**config.mk**
```make
export PLATFORM = asap7
export DESIGN_NAME = mux2_rr_arbiter
export DESIGN_NICKNAME = d
export VERILOG_FILES = /design/src/rtl/mux2_rr_arbiter.sv
export SDC_FILE = /design/constraint.sdc
export NUM_CORES = 1
export LEC_CHECK = 0
export BUFFER_PORTS_ARGS = -buffer_cell BUFx3_ASAP7_75t_R
export CAP_MARGIN = 5
export CORE_MARGIN = 1.2
export CORE_UTILIZATION = 47
export CORNER = TC
export DETAILED_ROUTE_END_ITERATION = 8
export GPL_TIMING_DRIVEN = 0
export PLACE_DENSITY = 0.95
export RECOVER_POWER = 25
export SLEW_MARGIN = 10
export SYNTH_ARGS = -nofsm -noshare
export SYNTH_HDL_FRONTEND = slang
export SYNTH_SLANG_ARGS = --single-unit
export TNS_END_PERCENT = 30
```
**constraint.sdc**
```tcl
# times in ps, capacitances in fF
create_clock -name clk -period 630 [get_ports clk]
set_clock_uncertainty 15 [all_clocks]
set_input_delay 31.5 -clock clk [delete_from_list [all_inputs] [get_ports clk]]
set_output_delay 31.5 -clock clk [all_outputs]
set_load 0.5 [all_outputs]
```
**src/rtl/mux2_rr_arbiter.sv**
```systemverilog
// mux2_rr_arbiter: two-requester round-robin arbiter that drives the select of
// the shared 2:1 mux and passes the granted side's valid/ready/data through
// combinationally. A grant lasts at most MAX_BURST accepted beats and is then
// handed to the other side if it is waiting.

module mux2_rr_arbiter #(
   parameter int WIDTH     = 8,
   parameter int MAX_BURST = 4
) (
   input  logic             clk,
   input  logic             rst,
   input  logic             a_valid,
   output logic             a_ready,
   input  logic [WIDTH-1:0] a_data,
   input  logic             b_valid,
   output logic             b_ready,
   input  logic [WIDTH-1:0] b_data,
   output logic             m_valid,
   input  logic             m_ready,
   output logic [WIDTH-1:0] m_data,
   output logic             sel,
   output logic             busy
);

   localparam int CW = $clog2(MAX_BURST) + 1;

   localparam logic [1:0] IDLE  = 2'd0;
   localparam logic [1:0] OWN_A = 2'd1;
   localparam logic [1:0] OWN_B = 2'd2;

   localparam logic [CW-1:0] CNT_LAST = CW'(MAX_BURST - 1);
   localparam logic [CW-1:0] CNT_ONE  = CW'(1);

   // last: 0 means A was granted most recently, 1 means B
   logic [1:0]    state;
   logic [1:0]    state_next;
   logic          last;
   logic          last_next;
   logic          sel_next;
   logic [CW-1:0] cnt;
   logic [CW-1:0] cnt_next;
   logic          grant_a;
   logic          grant_b;

   // Handshake passthrough; reset blocks every transfer in the same cycle
   assign busy    = (state != IDLE);
   assign m_data  = sel ? b_data : a_data;
   assign a_ready = ~rst & (state == OWN_A) & m_ready;
   assign b_ready = ~rst & (state == OWN_B) & m_ready;
   assign m_valid = ~rst & (((state == OWN_A) & a_valid) | ((state == OWN_B) & b_valid));

   // Next-state: arbitration from IDLE, burst counting and release/handover
   always_comb begin
      state_next = state;
      sel_next   = sel;
      last_next  = last;
      cnt_next   = cnt;
      grant_a    = 1'b0;
      grant_b    = 1'b0;
      case (state)
         IDLE: begin
            if (a_valid && b_valid) begin
               if (last) grant_a = 1'b1;
               else      grant_b = 1'b1;
            end else if (a_valid) begin
               grant_a = 1'b1;
            end else if (b_valid) begin
               grant_b = 1'b1;
            end
         end
         OWN_A: begin
            if (!a_valid) begin
               if (b_valid) grant_b = 1'b1;
               else         state_next = IDLE;
            end else if (m_ready) begin
               if (cnt == CNT_LAST) begin
                  if (b_valid) grant_b = 1'b1;
                  else         cnt_next = '0;
               end else begin
                  cnt_next = cnt + CNT_ONE;
               end
            end
         end
         OWN_B: begin
            if (!b_valid) begin
               if (a_valid) grant_a = 1'b1;
               else         state_next = IDLE;
            end else if (m_ready) begin
               if (cnt == CNT_LAST) begin
                  if (a_valid) grant_a = 1'b1;
                  else         cnt_next = '0;
               end else begin
                  cnt_next = cnt + CNT_ONE;
               end
            end
         end
         default: state_next = IDLE;
      endcase
      if (grant_a) begin
         state_next = OWN_A;
         sel_next   = 1'b0;
         last_next  = 1'b0;
         cnt_next   = '0;
      end else if (grant_b) begin
         state_next = OWN_B;
         sel_next   = 1'b1;
         last_next  = 1'b1;
         cnt_next   = '0;
      end
   end

   // State registers; last starts at B so A wins the first contention
   always_ff @(posedge clk) begin
      if (rst) begin
         state <= IDLE;
         sel   <= 1'b0;
         last  <= 1'b1;
         cnt   <= '0;
      end else begin
         state <= state_next;
         sel   <= sel_next;
         last  <= last_next;
         cnt   <= cnt_next;
      end
   end

endmodule

```
After elaboration in Yosys (flattened, before gate mapping)
Cells that the tools add are included.
{"block": "word_totals", "output_inout_bits": 13, "register_bits": 7}
{"block": "op_classes", "n_reduce_logical": 10, "eq_ne": 19, "muxes": 34, "bitwise_logic": 9, "add_sub_neg": 1}
{"operator": "$mux W3", "n": 8}
{"operator": "$ne A3 B3 Y1 const B", "n": 7}
{"operator": "$mux W1", "n": 16}
{"operator": "$ne A4 B4 Y1 const B", "n": 4}
{"operator": "$mux W2", "n": 5}
{"operator": "$ne A2 B2 Y1 const B", "n": 5}
{"operator": "$reduce_and A5 Y1", "n": 2}
{"operator": "$mux W8", "n": 1}
{"operator": "$and A1 B1 Y1", "n": 7}
{"operator": "$reduce_and A7 Y1", "n": 1}
{"operator": "$pmux W2 S3", "n": 1}
{"operator": "$pmux W3 S2", "n": 1}
{"operator": "$reduce_bool A2 Y1", "n": 3}
{"operator": "$pmux W1 S2", "n": 2}
{"operator": "$add A3 B1 Y3 const B", "n": 1}
{"operator": "$eq A3 B2 Y1 const B", "n": 1}
{"operator": "$reduce_or A3 Y1", "n": 1}
{"operator": "$eq A2 B1 Y1 const B", "n": 1}
{"operator": "$eq A2 B2 Y1 const B", "n": 1}
{"operator": "$logic_not A2 Y1", "n": 1}
{"operator": "$reduce_or A2 Y1", "n": 1}
{"operator": "$logic_and A1 B1 Y1", "n": 1}
{"operator": "$not A1 Y1", "n": 1}
{"operator": "$or A1 B1 Y1", "n": 1}

Longest topological paths before layout
{"block": "logic_depth", "ltp_word": 7, "depth_mapped": 5, "ltp_nobuf": 5}

Worst setup path after synthesis
OpenSTA, ideal clock, no wires.
{"block": "synth_path", "path_type": "register to register", "from": "reg state[0]", "to": "reg last", "path_buffers": 0, "setup_ps": 20.0, "path_slack_ps": 380.6, "arrival_ps": 214.4, "synth_period_minus_slack_ps": 249.4, "required_time_ps": 595.0, "stages_incl_launch_ff": 6, "path_cell_list": "DFFHQNx1 INVx3 OA211x2 OR4x2 NAND2x1 AO21x1"}
{"block": "synth_via", "elab_chain_cells": 3, "word_cells_on_any_way": 7, "cone_classes": "eq/ne: 2; mux: 3; reduce/logical: 2"}
{"element": "from (decl)", "line": "35", "source": "logic [1:0] state;"}
{"element": "from (signal assigned)", "line": "120", "source": "state <= state_next;"}
{"element": "$eq A2 B2 Y1, or another cell as far along", "line": "60", "source": "case (state)"}
{"element": "$pmux W1 S2", "line": "60"}
{"element": "$mux W1 or $reduce_bool A2 Y1 (tied branches)"}
{"element": "to (signal assigned)", "line": "122", "source": "last <= last_next;"}
{"element": "to (decl)", "line": "37", "source": "logic last;"}
Parallel ways exist; a longest one is shown, timed or not.
A chain may end at the register's enable or synchronous reset.

Worst setup path in the final report
{"block": "layout_path", "from": "reg state[0]", "to": "reg cnt[0]"}
{"block": "layout_via", "elab_chain_cells": 3, "word_cells_on_any_way": 15, "cone_classes": "eq/ne: 8; mux: 3; reduce/logical: 4"}
{"element": "$eq A2 B1 Y1, or another cell as far along", "line": "60"}
{"element": "$ne A3 B3 Y1 (no source line), or another cell as far along"}
{"element": "$reduce_and A7 Y1 (no source line) or $reduce_or A3 Y1 (tied branches)"}
{"element": "to (signal assigned)", "line": "123", "source": "cnt <= cnt_next;"}
{"element": "to (decl)", "line": "40", "source": "logic [CW-1:0] cnt;"}
Parallel ways exist; a longest one is shown, timed or not.

==> impl_results.md <==
* Worst vdd ir at 996 µV
* Ratio of cells with drive above 1 in the final layout at 53.7%
* Worst path required time at ~650 ps
* I/O pins at 34
* Vias in the first global route at 780
* Initial DRC count at 17
* Filler cell count at 82
* # Post-CTS Setup Buffers at 0
* Largest net degree at the start of global routing at 11
* CTS tree: done
* HP Start: rst
* Post-synth top area share at 26.5%
* CTS H-tree depth at 1
* CTS resizes at 0
* Area of the multi-input gates at 5.06 µm²
* Setup TNS at 0 ps
* Nature of the critical path endpoint: flip-flop
* Reg2Reg Depth at 5
* M3 WL post-DR at 96 µm
* Slowest cell on crit path: DFFHQNx1
* Placeable Area at 15.1 µm²
* R2R setup slack at 346 ps
* Design area at 11.7 µm²
* DRT Wirelength at 199 µm
* Clk Latency, worst-skew pair at between 30 and 40 ps
* Critical Path AT at about 300 ps
* Rows at 14
* LEAKAGE at 0.0106 µW
* Final Cycle Share at a little under half
* CTS hold repair buffers at 1
* Longest Clk Path Bufs at 2
* Hold Vio Cnt, Final at 0
* Die X-Extent at 6.45 µm
* Hold WC Path Type: in -> reg
* Sink Count at 7
* Worst Max-Slew Pin Slew at about 60 ps
* Total power at 43.3 µW
* Number of max-cap violations at 0
* CP startpoint kind: flip-flop
* Worst reg2reg startpoint: state[0]$_SDFFE_PP0P_
* Worst hold slack at 3.33 ps
* Layout Nets at 130
* WL M4 at 15 µm
* Area Overhead vs Synth at 51.6%
* Via count at 816
* Most frequent cell after synthesis: AO21x1
* Flop and latch count out of synthesis at 7
* Synthesized Nets at between 90 and 100
* Seq/Total Area, Yosys at 26.5%
* Grt ovf at 0
* Pins Over Slew Limit at 0
* CP max FO at 7
* Crit. Startpoint: state[0]$_SDFFE_PP0P_
* Mean Syn Cell Area at 0.110 µm²
* GPL Wtd Cong at around 0.5
* Power per Cell Area at 3710 mW/mm²
* TritonCTS Buffers at 3
* Post-DP HPWL at approximately 170 µm
* Clock transition at path regs at 15 ps
* Diode count at 0
* Post-Syn Area at roughly 7.7 µm²
* FMAX at 3.52 GHz
* Mapped Cells at 70
* Tmin final at 284 ps
* Commonest cells in the netlist: AO21x1, INVx1, AND2x2, DFFHQNx1, NAND2x1
* Delay of the slowest cell on the worst path at around 74 ps
* Synth Warn # at 1
* Status: completed
* Final antenna-violating net count at 0
* Die Height at 6.45 µm
* CP Class: reg -> reg
* RSZ-0062 raised after global routing: no
* IO Port Bufs at 33
* Initial Util at 51.1%
* Ys flop type: DFFHQNx1
* Tot GR Track Use at 5.95%
* Drt drc at 0
* Post-synth ARST share at 0%
* Critical R2R Capture: cnt[0]$_SDFFE_PP0P_
* Area leader, netlist: DFFHQNx1
* Hold EP: state[0]$_SDFFE_PP0P_
* Die area at 41.6 µm²
* DR WL/cell at 1.46 µm
* CTS root buffer: BUFx2
* Reg area at 2.04 µm²
* TritonRoute pass-1 iters at 2
* Placed cell areas at 11.4 µm²
* First-pass GRT wire length at 320 µm
* Worst-path cell chain: INVx1 > OA211x2 > OR4x1 > AND3x2 > AND2x4
* Synth top area cells: DFFHQNx1, AO21x1, AND2x2, OA211x2, NAND2x1
* Worst hold stages at 3
* Worst rel slew slack at roughly 81%
* Post-synthesis cell type count at 22
* Vias per cell at 6.00
* Finish-stage setup viols at 0
* Wl on M2 at ~62 µm
==> kinds of logic (layout without fill, tap and decap cells) <==
logic type	Yosys count	count (layout)	share of synthesized area [%]
buffers and inverters	12	50	7.75
xor gates and xnor gates	1	1	2.08
and+or+nand+nor	31	31	38.8
AOI/OAI and AO/OA	19	19	25.0
DFF	7	7	26.5
==> worst max-delay path: cells and delay by family, from the launching register on <==
family	cells	cell delay [ps]
AND/OR/NAND/NOR	3	109
AO/OA/AOI/OAI	1	47
buffers and inverters	1	34
flip-flops	1	74
==> where the power goes <==
part	internal [µW]	switching (µW)	total, µW
sequential	14.4	1.01	15.4
clock	6.39	4.81	11.2
combinational	10.1	6.58	16.7
total	30.9	12.4	43.3
==> placed cells by master, fill, tap and decap left out, types with 2 or more instances in the layout <==
| master | n |
|---|---|
| BUFx3 | 31 |
| INVx1 | 11 |
| AO21x1 | 10 |
| BUFx2 | 8 |
| AND2x2 | 8 |
| DFFHQNx1 | 7 |
| NAND2x1 | 5 |
| AND3x1 | 4 |
| AND4x1 | 4 |
| OA211x2 | 4 |
| AOI21x1 | 3 |
| AND3x2 | 3 |
| OR4x1 | 2 |
| OR3x1 | 2 |
==> final cells by class <==
cell class / instances / area share, %
plain buffers: 1 / 0.623
clock buffers: 4 / 2.49
inverters: 11 / 4.11
multi-input cells: 51 / 43.3
flip-flops and latches: 7 / 17.5
well taps: 28 / 6.98
repair buffers: 34 / 25.1
==> worst max-delay path by stage <==
| stage | end | slack (ps) | depth (start not counted) |
|---|---|---|---|
| finish | cnt[0]$_SDFFE_PP0P_ | 346 | 5 |
| global route | cnt[0]$_SDFFE_PP0P_ | 339 | 5 |
| CTS | cnt[0]$_SDFFE_PP0P_ | 367 | 5 |
| detailed placement | last$_SDFFE_PP1P_ | 368 | 5 |
| global placement | last$_SDFFE_PP1P_ | 371 | 5 |
| floorplan | last$_SDFFE_PP1P_ | 381 | 5 |
==> state kept, by name (all words and copies together) (netlist names) <==
signal	cells
sel	1
state	2
cnt	3
last	1
==> stage by stage <==
| step | util [%] | setup slack (ps) | std cells |
|---|---|---|---|
| detailed placement | 75.6 | 368 | 131 |
| floorplan | - | 381 | 70 |
| global placement | 75.6 | 371 | 131 |
| global route | 77.4 | 339 | 136 |
| finish | 77.4 | 346 | 136 |
| CTS | 78.0 | 367 | 136 |
==> layer usage <==
| layer | global-route usage (%) | part of all wire [%] | up-vias |
|---|---|---|---|
| M5 | 5.39 | 12 | 0 |
| M6 | 0 | 0 | 0 |
| M4 | 1.51 | 7.5 | 28 |
| M7 | 0 | 0 | - |
| M1 | - | - | 319 |
| M3 | 11.5 | 48 | 54 |
| M2 | 11.0 | 31 | 415 |
(Power assumes the default switching activity.)
